===== src/rtl/spi_reg_responder.sv =====
// rtl/spi_reg_responder.sv - SPI responder serving a 3-byte instruction/data register protocol
// Oversamples sclk/csb/sdi in the clk domain and serves single-byte reads and writes.
module spi_reg_responder #(
  parameter int          SYNC_STAGES = 2,
  parameter int          ADDR_BITS   = 4,
  parameter logic [7:0]  CHIP_ID     = 8'h87
) (
  input  logic        clk,
  input  logic        rst,
  input  logic        sclk,
  input  logic        csb,
  input  logic        sdi,
  output logic        sdo,
  output logic        sdo_oe,
  output logic        reg_wr_en,
  output logic [12:0] reg_wr_addr,
  output logic [7:0]  reg_wr_data,
  output logic        frame_err
);

  localparam int DEPTH = 2 ** ADDR_BITS;

  typedef enum logic [2:0] {IDLE, INSTR, RD_DATA, WR_DATA, IGNORE, WAIT_CS} state_t;

  logic [SYNC_STAGES-1:0] sclk_sync, csb_sync, sdi_sync;
  logic sclk_d, csb_d;
  logic sclk_s, csb_s, sdi_s;
  logic sclk_rise, sclk_fall, csb_rise, csb_fall;

  always_ff @(posedge clk or posedge rst) begin
    if (rst) begin
      sclk_sync <= '0;
      csb_sync  <= '1;
      sdi_sync  <= '0;
      sclk_d    <= 1'b0;
      csb_d     <= 1'b1;
    end else begin
      sclk_sync <= {sclk_sync[SYNC_STAGES-2:0], sclk};
      csb_sync  <= {csb_sync[SYNC_STAGES-2:0], csb};
      sdi_sync  <= {sdi_sync[SYNC_STAGES-2:0], sdi};
      sclk_d    <= sclk_s;
      csb_d     <= csb_s;
    end
  end

  assign sclk_s    = sclk_sync[SYNC_STAGES-1];
  assign csb_s     = csb_sync[SYNC_STAGES-1];
  assign sdi_s     = sdi_sync[SYNC_STAGES-1];
  // sclk activity only counts while the chip is selected
  assign sclk_rise = sclk_s & ~sclk_d & ~csb_s;
  assign sclk_fall = ~sclk_s & sclk_d & ~csb_s;
  assign csb_rise  = csb_s & ~csb_d;
  assign csb_fall  = ~csb_s & csb_d;

  state_t      state;
  logic [4:0]  bit_cnt;
  logic        overrun, w_bad, wr_pend;
  logic [14:0] instr;
  logic [12:0] addr_q;
  logic [7:0]  shift_out, data_sh;
  logic [7:0]  mem [DEPTH];

  logic [15:0] instr_next;
  logic [12:0] dec_addr;
  logic [7:0]  rd_byte, wr_byte;
  logic        wr_ok, abort_err;

  always_comb begin
    instr_next = {instr, sdi_s};
    dec_addr   = instr_next[12:0];
    wr_byte    = {data_sh[6:0], sdi_s};
    rd_byte    = 8'h00;
    if (dec_addr == 13'd1)
      rd_byte = CHIP_ID;
    else if ((dec_addr >> ADDR_BITS) == 13'd0)
      rd_byte = mem[dec_addr[ADDR_BITS-1:0]];
    wr_ok     = ((addr_q >> ADDR_BITS) == 13'd0) && (addr_q != 13'd1);
    abort_err = (bit_cnt != 5'd0) && (bit_cnt < 5'd24);
  end

  always_ff @(posedge clk or posedge rst) begin
    if (rst) begin
      state       <= IDLE;
      bit_cnt     <= '0;
      overrun     <= 1'b0;
      w_bad       <= 1'b0;
      wr_pend     <= 1'b0;
      instr       <= '0;
      addr_q      <= '0;
      shift_out   <= '0;
      data_sh     <= '0;
      sdo         <= 1'b0;
      sdo_oe      <= 1'b0;
      reg_wr_en   <= 1'b0;
      reg_wr_addr <= '0;
      reg_wr_data <= '0;
      frame_err   <= 1'b0;
      for (int i = 0; i < DEPTH; i++) mem[i] <= 8'h00;
    end else begin
      reg_wr_en <= 1'b0;
      frame_err <= 1'b0;
      if (wr_pend) begin
        reg_wr_en   <= 1'b1;
        reg_wr_addr <= addr_q;
        reg_wr_data <= data_sh;
        wr_pend     <= 1'b0;
      end
      // csb release takes priority over any sclk edge seen in the same clk
      if (csb_rise) begin
        state     <= IDLE;
        sdo       <= 1'b0;
        sdo_oe    <= 1'b0;
        frame_err <= abort_err || overrun || w_bad;
        bit_cnt   <= '0;
        overrun   <= 1'b0;
        w_bad     <= 1'b0;
      end else if (state == IDLE) begin
        if (csb_fall) begin
          state   <= INSTR;
          bit_cnt <= '0;
          overrun <= 1'b0;
          w_bad   <= 1'b0;
        end
      end else begin
        if (sclk_rise) begin
          if (bit_cnt == 5'd24) overrun <= 1'b1;
          else                  bit_cnt <= bit_cnt + 5'd1;
        end
        case (state)
          INSTR: if (sclk_rise) begin
            instr <= instr_next[14:0];
            if (bit_cnt == 5'd15) begin
              addr_q <= dec_addr;
              if (instr_next[14:13] != 2'b00) begin
                w_bad <= 1'b1;
                state <= IGNORE;
              end else if (instr_next[15]) begin
                shift_out <= rd_byte;
                state     <= RD_DATA;
              end else begin
                state <= WR_DATA;
              end
            end
          end
          RD_DATA: begin
            if (sclk_fall) begin
              sdo       <= shift_out[7];
              shift_out <= {shift_out[6:0], 1'b0};
              sdo_oe    <= 1'b1;
            end
            if (sclk_rise && bit_cnt == 5'd23) state <= WAIT_CS;
          end
          WR_DATA: if (sclk_rise) begin
            data_sh <= wr_byte;
            if (bit_cnt == 5'd23) begin
              wr_pend <= 1'b1;
              if (wr_ok) mem[addr_q[ADDR_BITS-1:0]] <= wr_byte;
              state <= WAIT_CS;
            end
          end
          default: ;
        endcase
      end
    end
  end

endmodule

===== config.mk =====
export PLATFORM = asap7
export DESIGN_NAME = spi_reg_responder
export DESIGN_NICKNAME = d
export VERILOG_FILES = /design/src/rtl/spi_reg_responder.sv
export SDC_FILE = /design/constraint.sdc
export NUM_CORES = 1
export LEC_CHECK = 0
export BUFFER_PORTS_ARGS = -buffer_cell BUFx4_ASAP7_75t_R
export CAP_MARGIN = 30
export CORE_MARGIN = 2
export CORE_UTILIZATION = 62
export CORNER = BC
export DETAILED_ROUTE_END_ITERATION = 10
export GPL_TIMING_DRIVEN = 0
export MAX_ROUTING_LAYER = M5
export PLACE_DENSITY = 0.91
export SETUP_SLACK_MARGIN = 10.0
export SYNTH_ARGS = -nofsm -noshare
export SYNTH_HDL_FRONTEND = slang
export SYNTH_SLANG_ARGS = --single-unit

===== constraint.sdc =====
# times in ps, capacitances in fF
create_clock -name clk -period 750 [get_ports clk]
set_input_delay 150 -clock clk [delete_from_list [all_inputs] [get_ports clk]]
set_output_delay 150 -clock clk [all_outputs]
set_load 5 [all_outputs]

==> results of run 1 <==
registers in the layout, indices dropped and copies added (netlist names), 2 cells and up:
register	count
mem	120
reg_wr_data	8
instr	15
sclk_sync	2
addr_q	13
reg_wr_addr	13
data_sh	8
state	3
sdi_sync	2
csb_sync	2
bit_cnt	5
shift_out	8
worst max path at each step:
stage / endpoint / startpoint
3_3_place_gp: csb_sync[0] / rst
2_1_floorplan: csb_d / rst
4_1_cts: reg_wr_addr[6] / reg_wr_addr[6]
6_report: reg_wr_addr[6] / reg_wr_addr[6]
5_1_grt: reg_wr_data[4] / reg_wr_data[4]
3_5_place_dp: mem[31] / csb_sync[1]
layout make-up:
cell class / instances / area (um2)
Buffer: 76 / 6.269
Clock buffer: 43 / 6.561
Clock inverter: 1 / 0.07290
Fill cell: 1106 / 68.53
Inverter: 103 / 4.593
Multi-Input combinational cell: 659 / 65.65
Sequential cell: 208 / 78.85
Tap cell: 116 / 3.383
Tie cell: 208 / 9.098
Timing Repair Buffer: 32 / 3.922
layer usage:
layer  share of wire (%)  global-route usage (%)  up-vias  wire length, um
M1                     -                       -     3909                -
M7                     0                       -        -                0
M4                    17                   2.281       86              569
M5                   2.4                   1.935        0               83
M3                    50                   21.39     1075             1704
M2                    31                   25.31     6155             1075
M6                     0                       -        0                0
through the flow:
stage | instance area [um2] | power [W] | hold WS (ps)
finish | 178.4 | 0.001094 | 29.56
global route | 178.4 | 0.001122 | 30.18
CTS | 178.4 | 0.001089 | 29.71
detailed placement | 171.8 | 0.0007258 | 31.06
global placement | 170.8 | 0.0007206 | 30.93
floorplan | 164.4 | 0.0006585 | 30.83
logic make-up after synthesis:
logic type	after synthesis	synth area share, %
buffers and inverters	179	6.972
and+or+nand+nor	319	18.83
AOI/OAI and AO/OA	338	23.21
DFF	208	50.75
xor gates and xnor gates	2	0.2064
other	1	0.02815
critical path: cells and delay by family (launching register included):
kind	cells	cell delay, ps
DFF	1	41
buffers and inverters	2	35
power by group:
group / internal, W / switching (W)
clock: 0.000220 / 0.000147
combinational: 0.000161 / 0.000241
sequential: 0.000298 / 0.0000284
total: 0.000678 / 0.000416
layout by cell type, fill, tap and decap left out, types with 5 or more instances in the layout:
cell,instances
DFFASRHQNx1,208
TIEHIx1,208
OA21x2,105
OAI21x1,15
OA211x2,52
BUFx2,73
OR3x1,30
AO21x1,73
OR2x2,5
BUFx6f,6
AND4x1,9
AND3x1,90
AND2x2,25
BUFx8,28
OR4x1,19
INVx1,101
NAND2x1,114
NOR2x1,13
BUFx4,32
AOI21x1,84
==> flow_metrics.env, run 1 <==
export IMPL_finalSetupViolations=0
export IMPL_final_hold_viol_count=0
export IMPL_rows=58
export IMPL_yosys_area_top_type="DFFASRHQNx1"
export IMPL_hpwl_mm=2.441
export IMPL_grt_max_degree=64
export IMPL_critPathSlowestCell="DFFASRHQNx1"
export IMPL_seq_area_frac_synth_pct=50.75
export IMPL_fin_setup_tns_ps=0
export IMPL_die_y_um=19.83
export IMPL_placedCellCount=1402
export IMPL_irDropWorstVdd_v=0.002942
export IMPL_ys_flop_type="DFFASRHQNx1"
export IMPL_synth_common_cells="DFFASRHQNx1 (208), NAND2x1 (114), OA21x2 (105), INVx1 (102), AND3x1 (90)"
export IMPL_crit_chain="INVx1 -> BUFx4"
export IMPL_worst_slack_ps=451.5
export IMPL_holdPathStages=1
export IMPL_dieArea_um2=393.2
export IMPL_rr_worst_depth=7
export IMPL_ctsHtreeMaxLevel=1
export IMPL_path_clk_slew_ps=12
export IMPL_drive_above_1_share_pct=26.24
export IMPL_min_to="sdi_sync[1]"
export IMPL_numCtsBuffers=25
export IMPL_fin_util_pct=72.25
export IMPL_io_buffers=29
export IMPL_clock_sinks=208
export IMPL_r2r_end="mem[67]"
export IMPL_async_reset_ff_share_pct=100.0
export IMPL_status="finished clean"
export IMPL_synth_seq_cells=208
export IMPL_ioPinCount=30
export IMPL_drv_slew=0
export IMPL_viasPerCell=7.763
export IMPL_period_share_pct=39.79
export IMPL_cap_violations=0
export IMPL_syn_to_final_growth_pct=14.82
export IMPL_cts_tree="done"
export IMPL_synth_cell_types=36
export IMPL_hold_buffers=0
export IMPL_post_route_min_period_ps=298.5
export IMPL_clk_path_buf_depth=3
export IMPL_diodes=0
export IMPL_gp_congestion=0.6921
export IMPL_clkLatencyLatePin_ps=73
export IMPL_root_buffer="BUFx4"
export IMPL_die_width_um=19.83
export IMPL_worstPathRequired_ps=600
export IMPL_tightest_slew_ps=106.3
export IMPL_max_slew_margin_pct=66.78
export IMPL_grt_pass1_wl_mm=5.308
export IMPL_grt_pass1_vias=9740
export IMPL_vias=11230
export IMPL_wire_per_inst_um=2.373
export IMPL_post_place_ws_ps=490.7
export IMPL_power_density_nw_per_um2=6135
export IMPL_fp_coreArea_um2=246.9
export IMPL_timing_fmax_mhz=3351
export IMPL_timing_rr_start="bit_cnt[4]"
export IMPL_initial_core_util_pct=62.93
export IMPL_slowest_delay_ps=41
export IMPL_first_pass_iters=4
export IMPL_netlist_area_um2=155.4
export IMPL_rsz0062_at_grt="false"
export IMPL_yosysWarnings=1
export IMPL_drc=0
export IMPL_r2r_slack_ps=481
export IMPL_yosysMostFrequentCell="DFFASRHQNx1"
export IMPL_end_kind="primary output"
export IMPL_cts_setup_buffers=0
export IMPL_startpoint_type="flip-flop"
export IMPL_finClkSkew_ps=5.764
export IMPL_ys_top_cells_by_area="DFFASRHQNx1 (51%), OA21x2 (6.9%), NAND2x1 (6.4%)"
export IMPL_track_usage_pct=13.61
export IMPL_avgSynthCellArea_um2=0.1484
export IMPL_hold_start="sdi_sync[0]"
export IMPL_antenna_left=0
export IMPL_drt_initial_drc_count=308
export IMPL_post_cts_resized=0
export IMPL_path_class="flip-flop to primary output"
export IMPL_layoutNonFillerInstCount=1446
export IMPL_cp_arrival_ps=148
export IMPL_wl_mm=3.432
export IMPL_power_leakage_nw=90.76
export IMPL_netlist_instances=1047
export IMPL_gr_total_overflow=0
export IMPL_cp_max_fo=2
export IMPL_hold_path_class="flip-flop to flip-flop"
export IMPL_num_nets_final=1318
export IMPL_yosysTopAreaCellShare_pct=50.75
No activity file was read; power rests on OpenSTA's default activity.
==> inputs of run 2 (changes only) <==
- ABC_AREA: not set -> 1
- CORE_UTILIZATION: 62 -> 63
- PLACE_DENSITY: 0.91 -> 0.92
- clock period: 750 -> 287 ps (I/O delays scaled with it)
==> run 2 against run 1 <==
Net effect: clock skew up 1.5 ps; flip-flop and latch count unchanged; via count up 11%; cell count up 16%; die area up 13%; worst hold slack worse by 22 ps; count of clock-buffer cells in the layout down 1; sequential share of layout area down 6.2 points; wire length up 16%; critical path depth up 8; global-route usage up 0.52 points; critical endpoint is now shift_out[7]; largest power group is now clock; highest routed layer unchanged.
==> flow_metrics.env, run 2 <==
export IMPL_cap_violations=0
export IMPL_cp_endpoint="shift_out[7]"
export IMPL_drt_initial_drc_count=333
export IMPL_finalSetupViolations=0
export IMPL_irDropWorstVdd_v=0.005826
export IMPL_hold_ws_ps=7.532
export IMPL_ioPinCount=30
export IMPL_yosysWarnings=1
export IMPL_grt_pass1_vias=11170
export IMPL_synth_common_cells="DFFASRHQNx1 (208), INVx1 (167), NOR2x1 (146), OAI21x1 (142), NAND2x1 (133)"
export IMPL_maxUsedRoutingLayer="M5"
export IMPL_wl_m2_mm=1.242
export IMPL_rr_worst_depth=10
export IMPL_reg_largest_list="mem: 120 flops, instr: 15 flops"
export IMPL_path_clk_slew_ps=12
export IMPL_wire_per_inst_um=2.367
export IMPL_rsz0062_at_grt="false"
export IMPL_grt_pass1_wl_mm=6.147
export IMPL_yosysMostFrequentCell="DFFASRHQNx1"
export IMPL_ctsHtreeMaxLevel=1
export IMPL_switching_power_w=0.001090
export IMPL_dieArea_um2=444.6
export IMPL_timing_rr_start="instr[0]"
export IMPL_crit_chain="BUFx2 -> INVx1 -> NOR2x1 -> BUFx2 -> AOI22x1 -> AOI21x1 -> OAI21x1 -> NAND2x1 -> NAND2x1 -> NAND2x1"
export IMPL_largest_register_ffs=120
export IMPL_power_density_nw_per_um2=12820
export IMPL_gr_total_overflow=0
export IMPL_synth_cell_types=34
export IMPL_numCtsBuffers=25
export IMPL_ys_top_cells_by_area="DFFASRHQNx1 (43%), NAND3x1 (9.2%), OAI21x1 (9.0%)"
export IMPL_first_pass_iters=6
export IMPL_clkLatencyLatePin_ps=74
export IMPL_path_class="flip-flop to flip-flop"
export IMPL_root_buffer="BUFx4"
export IMPL_ys_flop_type="DFFASRHQNx1"
export IMPL_r2r_slack_ps=19
export IMPL_worstPathRequired_ps=343
export IMPL_cts_tree="done"
export IMPL_die_y_um=21.09
export IMPL_viasPerCell=7.441
export IMPL_hpwl_mm=2.900
export IMPL_yosysTopAreaCellShare_pct=42.87
export IMPL_comb_power_share_pct=35.4
export IMPL_gp_congestion=0.7025
export IMPL_wl_mm=3.979
export IMPL_seq_area_frac_synth_pct=42.87
export IMPL_drive_above_1_share_pct=17.34
export IMPL_num_nets_final=1546
export IMPL_status="finished clean"
export IMPL_post_route_min_period_ps=268.2
export IMPL_netlist_area_um2=183.9
export IMPL_grt_max_degree=73
export IMPL_seq_power_share_pct=28.3
export IMPL_p_sw_share_pct=40.99
export IMPL_place_area_um2=200.2
export IMPL_drc=0
export IMPL_fillCellCount=1290
export IMPL_rows=62
export IMPL_fin_area_um2=207.4
export IMPL_yosys_area_top_type="DFFASRHQNx1"
export IMPL_cp_common_cell="NAND2x1"
export IMPL_timing_fmax_mhz=3728
export IMPL_slowest_delay_ps=39
export IMPL_syn_to_final_growth_pct=12.78
export IMPL_diodes=0
export IMPL_vias=12510
export IMPL_startpoint_type="flip-flop"
export IMPL_track_usage_pct=14.12
export IMPL_cp_arrival_ps=324
export IMPL_wl_m4_um=531
export IMPL_async_reset_ff_share_pct=100.0
export IMPL_netlist_instances=1268
export IMPL_cp_max_fo=10
export IMPL_drv_slew=0
export IMPL_fp_coreArea_um2=284.7
export IMPL_r2r_end="shift_out[7]"
export IMPL_clock_sinks=208
export IMPL_final_hold_viol_count=0
export IMPL_antenna_left=0
export IMPL_clk_path_buf_depth=3
export IMPL_hold_path_class="primary input to async pin"
export IMPL_m3_wirelength_mm=2.122
export IMPL_synth_seq_cells=208
export IMPL_max_slew_margin_pct=47.36
export IMPL_post_cts_resized=0
export IMPL_avgSynthCellArea_um2=0.1451
export IMPL_p_int_w=0.001569
export IMPL_end_kind="flip-flop"
export IMPL_clockPowerShare_pct=36.2
export IMPL_die_width_um=21.09
export IMPL_period_share_pct=93.46
export IMPL_critPathSlowestCell="DFFASRHQNx1"
export IMPL_io_buffers=29
export IMPL_final_cell_mix="DFFASRHQNx1 (208), TIEHIx1 (208), INVx1 (166), NOR2x1 (146), OAI21x1 (142)"
export IMPL_initial_core_util_pct=64.59
export IMPL_tightest_slew_ps=168.4
export IMPL_power_leakage_nw=103.1
export IMPL_largest_register="mem"
export IMPL_startpoint="instr[0]"
export IMPL_finClkSkew_ps=7.240
[run 2: changes by cell type in the layout (fill, tap and decap cells not counted), moves of 52 or more]
cell     before  now
NOR2x1       13  146
OAI21x1      15  142
NAND3x1       2  105
AND3x1       90    8
INVx1       101  166
OA21x2      105   45
OA211x2      52    0
[run 2: kinds of logic (layout without fill, tap and decap cells)]
logic type      Yosys count  after routing  share of synthesized area, %
simple gates            459            459                         27.65
compound gates          342            342                         20.86
buf+inv                 257            339                         8.514
flops                   208            208                         42.87
other cells               1            208                       0.02378
xor+xnor                  1              1                       0.08720
[run 2: how the worst min path moves through the flow]
stage / from / to / slack (ps) / cells after the start
5_1_grt: rst / bit_cnt[2] / 7 / 2
2_1_floorplan: csb_sync[0] / csb_sync[1] / 31 / 1
3_5_place_dp: csb_sync[0] / csb_sync[1] / 31 / 1
4_1_cts: csb / csb_sync[0] / 11 / 3
3_3_place_gp: csb_sync[0] / csb_sync[1] / 31 / 1
6_report: rst / bit_cnt[2] / 8 / 2
[run 2: metrics by stage]
stage / util, % / worst slack, ps / instances / power, W / TNS [ps]
6_report: 72.85 / 18.76 / 1681 / 0.002659 / 0
5_1_grt: 72.85 / 10.08 / 1681 / 0.002728 / 0
4_1_cts: 72.79 / 17.49 / 1679 / 0.002647 / 0
3_5_place_dp: 70.32 / 22.40 / 1630 / 0.001693 / 0
3_3_place_gp: 70.09 / -5.698 / 1628 / 0.001678 / -13.98
2_1_floorplan: - / 45.25 / 1475 / 0.001558 / 0
[run 2: per-layer routing]
| metal | vias to the layer above | track usage (%) |
|---|---|---|
| M5 | 0 | 1.326 |
| M4 | 82 | 1.892 |
| M7 | - | - |
| M2 | 7056 | 24.92 |
| M6 | 0 | - |
| M1 | 4406 | - |
| M3 | 965 | 24.12 |
[run 2: final cells by class]
class                           count  area, um2  share of cell area [%]
Inverter                          174      7.771                   3.746
Clock buffer                       42      6.488                   3.128
Tap cell                          124      3.616                   1.743
Tie cell                          208      9.098                   4.386
Clock inverter                      1    0.08748                 0.04217
Sequential cell                   208      78.85                   38.01
Buffer                             83      7.932                   3.824
Timing Repair Buffer               39      4.214                   2.031
Multi-Input combinational cell    802      89.38                   43.09
[run 2: timing repair]
item / 4_1_cts / 5_1_grt
setup buffers: 0 / 2
endpoints found under the setup margin: 0 / 12
hold endpoints to repair: 3 / 0
hold buffers: 6 / 0
[run 2: power by group through the flow]
stage | Clock [W] | Combinational, W | Sequential [W]
finish | 0.000963 | 0.000942 | 0.000754
global route | 0.00100 | 0.000971 | 0.000757
CTS | 0.000964 | 0.000928 | 0.000754
detailed placement | 0 | 0.000924 | 0.000769
global placement | 0 | 0.000910 | 0.000768
floorplan | 0 | 0.000794 | 0.000764
[run 2: critical path, delay by kind of cell, from the launching register on]
family          cells  cell delay (ps)
compound gates      3               41
buf+inv             3               94
simple gates        4               66
flops               1               39
==> inputs of run 3 (changes only) <==
- ABC_AREA: 1 -> not set
- CORE_UTILIZATION: 63 -> 62
- PLACE_DENSITY: 0.92 -> 0.91
- RECOVER_POWER: not set -> 50
==> run 3 against run 2 <==
Net effect: total power up 7.3%; sequential power up 13%; cell count decreased by 14%; sequential share of layout area is 6.3 points higher; maximum frequency down 0.51%; worst hold slack got worse by 3.2 ps; setup slack lost 1.4 ps; critical path depth decreased by 2; critical path type unchanged; largest cell class is now registers.
==> flow_metrics.env, run 3 (same netlist as run 1, synthesis figures left out) <==
export IMPL_reg_largest_list="mem: 120 flops, instr: 15 flops"
export IMPL_cts_tree="done"
export IMPL_tightest_slew_ps=278.8
export IMPL_startpoint_type="flip-flop"
export IMPL_final_cell_mix="DFFASRHQNx1 (208), TIEHIx1 (208), NAND2x1 (114), OA21x2 (105), INVx1 (101)"
export IMPL_ioPinCount=30
export IMPL_die_width_um=19.83
export IMPL_period_share_pct=93.95
export IMPL_r2r_slack_ps=17
export IMPL_finalSetupViolations=0
export IMPL_grt_pass1_vias=9813
export IMPL_numCtsBuffers=25
export IMPL_timing_rr_start="csb_sync[1]"
export IMPL_wire_per_inst_um=2.367
export IMPL_vias=11220
export IMPL_place_area_um2=171.5
export IMPL_rr_worst_depth=8
export IMPL_hold_path_class="primary input to async pin"
export IMPL_syn_to_final_growth_pct=14.51
export IMPL_end_kind="flip-flop"
export IMPL_cp_arrival_ps=325
export IMPL_initial_core_util_pct=62.93
export IMPL_drc=0
export IMPL_drt_initial_drc_count=422
export IMPL_track_usage_pct=13.55
export IMPL_diodes=0
export IMPL_drive_above_1_share_pct=26.41
export IMPL_wl_mm=3.430
export IMPL_drv_slew=0
export IMPL_num_nets_final=1323
export IMPL_post_cts_resized=0
export IMPL_final_hold_viol_count=0
export IMPL_io_buffers=29
export IMPL_fp_coreArea_um2=246.9
export IMPL_fillCellCount=1169
export IMPL_clkLatencyLatePin_ps=72
export IMPL_antenna_left=0
export IMPL_finClkSkew_ps=4.626
export IMPL_irDropWorstVdd_v=0.006268
export IMPL_multiInputGateArea_um2=65.65
export IMPL_post_route_min_period_ps=269.6
export IMPL_largest_register_ffs=120
export IMPL_largest_register="mem"
export IMPL_ctsHtreeMaxLevel=1
export IMPL_r2r_end="mem[50]"
export IMPL_rsz0062_at_grt="false"
export IMPL_die_y_um=19.83
export IMPL_hold_ws_ps=4.305
export IMPL_fin_area_um2=177.9
export IMPL_cp_max_fo=10
export IMPL_root_buffer="BUFx4"
export IMPL_gp_congestion=0.6946
export IMPL_clk_path_buf_depth=3
export IMPL_grt_pass1_wl_mm=5.277
export IMPL_clock_sinks=208
export IMPL_cap_violations=0
export IMPL_status="finished clean"
export IMPL_path_clk_slew_ps=12
export IMPL_ff_latch_area_um2=78.85
export IMPL_first_pass_iters=4
export IMPL_worstPathRequired_ps=343
export IMPL_power_density_nw_per_um2=16040
export IMPL_timing_fmax_mhz=3709
export IMPL_path_class="flip-flop to flip-flop"
export IMPL_max_slew_margin_pct=12.88
export IMPL_hpwl_mm=2.426
export IMPL_viasPerCell=7.744
export IMPL_dieArea_um2=393.2
export IMPL_power_leakage_nw=90.10
export IMPL_grt_max_degree=80
export IMPL_rows=58
export IMPL_gr_total_overflow=0
run 3: worst max-delay path by stage:
| stage | from | cells past startpoint | slack [ps] | to |
|---|---|---|---|---|
| after floorplan | csb_sync[1] | 9 | 45 | mem[31] |
| after global placement | rst | 2 | -35 | csb_sync[0] |
| after detailed placement | csb_sync[1] | 9 | 25 | mem[31] |
| after CTS | csb_sync[1] | 9 | 21 | mem[23] |
| after global routing | csb_sync[1] | 8 | 13 | mem[22] |
| final | csb_sync[1] | 8 | 17 | mem[50] |
run 3: cell type report:
type	count	area share, %
well taps	116	1.901
inverters	103	2.590
tie cells	208	5.113
multi-input cells	659	36.90
repair buffers	37	1.991
clock buffers	41	3.606
flip-flops and latches	208	44.32
plain buffers	76	3.524
clock inverters	1	0.05736
run 3: metrics by stage:
step | std cells | total power (W) | util, % | TNS, ps | worst slack, ps
4_1_cts | 1449 | 0.002835 | 72.25 | 0 | 20.82
3_5_place_dp | 1401 | 0.001894 | 69.44 | 0 | 24.75
6_report | 1449 | 0.002854 | 72.05 | 0 | 17.37
5_1_grt | 1449 | 0.002921 | 72.05 | 0 | 13.14
3_3_place_gp | 1399 | 0.001880 | 69.17 | -78.68 | -35.32
2_1_floorplan | 1254 | 0.001718 | - | 0 | 44.58
run 3: worst max-delay path, cell delays in order, from the launching register on:
cell,delay (ps)
DFFASRHQNx1,54
NAND2x1,14
OR5x1,39
BUFx6f,19
OR4x1,40
NOR2x1,22
BUFx3,24
AO21x1,17
OA21x2,16
run 3: per-layer routing:
metal | wire [um] | GRT usage (%)
M2 | 1048 | 24.44
M3 | 1719 | 21.40
M4 | 580 | 3.078
M5 | 82 | 1.812
M6 | 0 | -
M7 | 0 | -
run 3: timing repair:
item | in CTS | in global routing
endpoints found under the hold margin | 3 | 0
setup buffers | 0 | 0
hold buffers | 6 | 0
run 3: power breakdown:
part | internal [W] | total (W) | switching, W
clock | 0.000567 | 0.000954 | 0.000387
sequential | 0.000778 | 0.000852 | 0.0000739
combinational | 0.000417 | 0.00105 | 0.000630
total | 0.00176 | 0.00285 | 0.00109
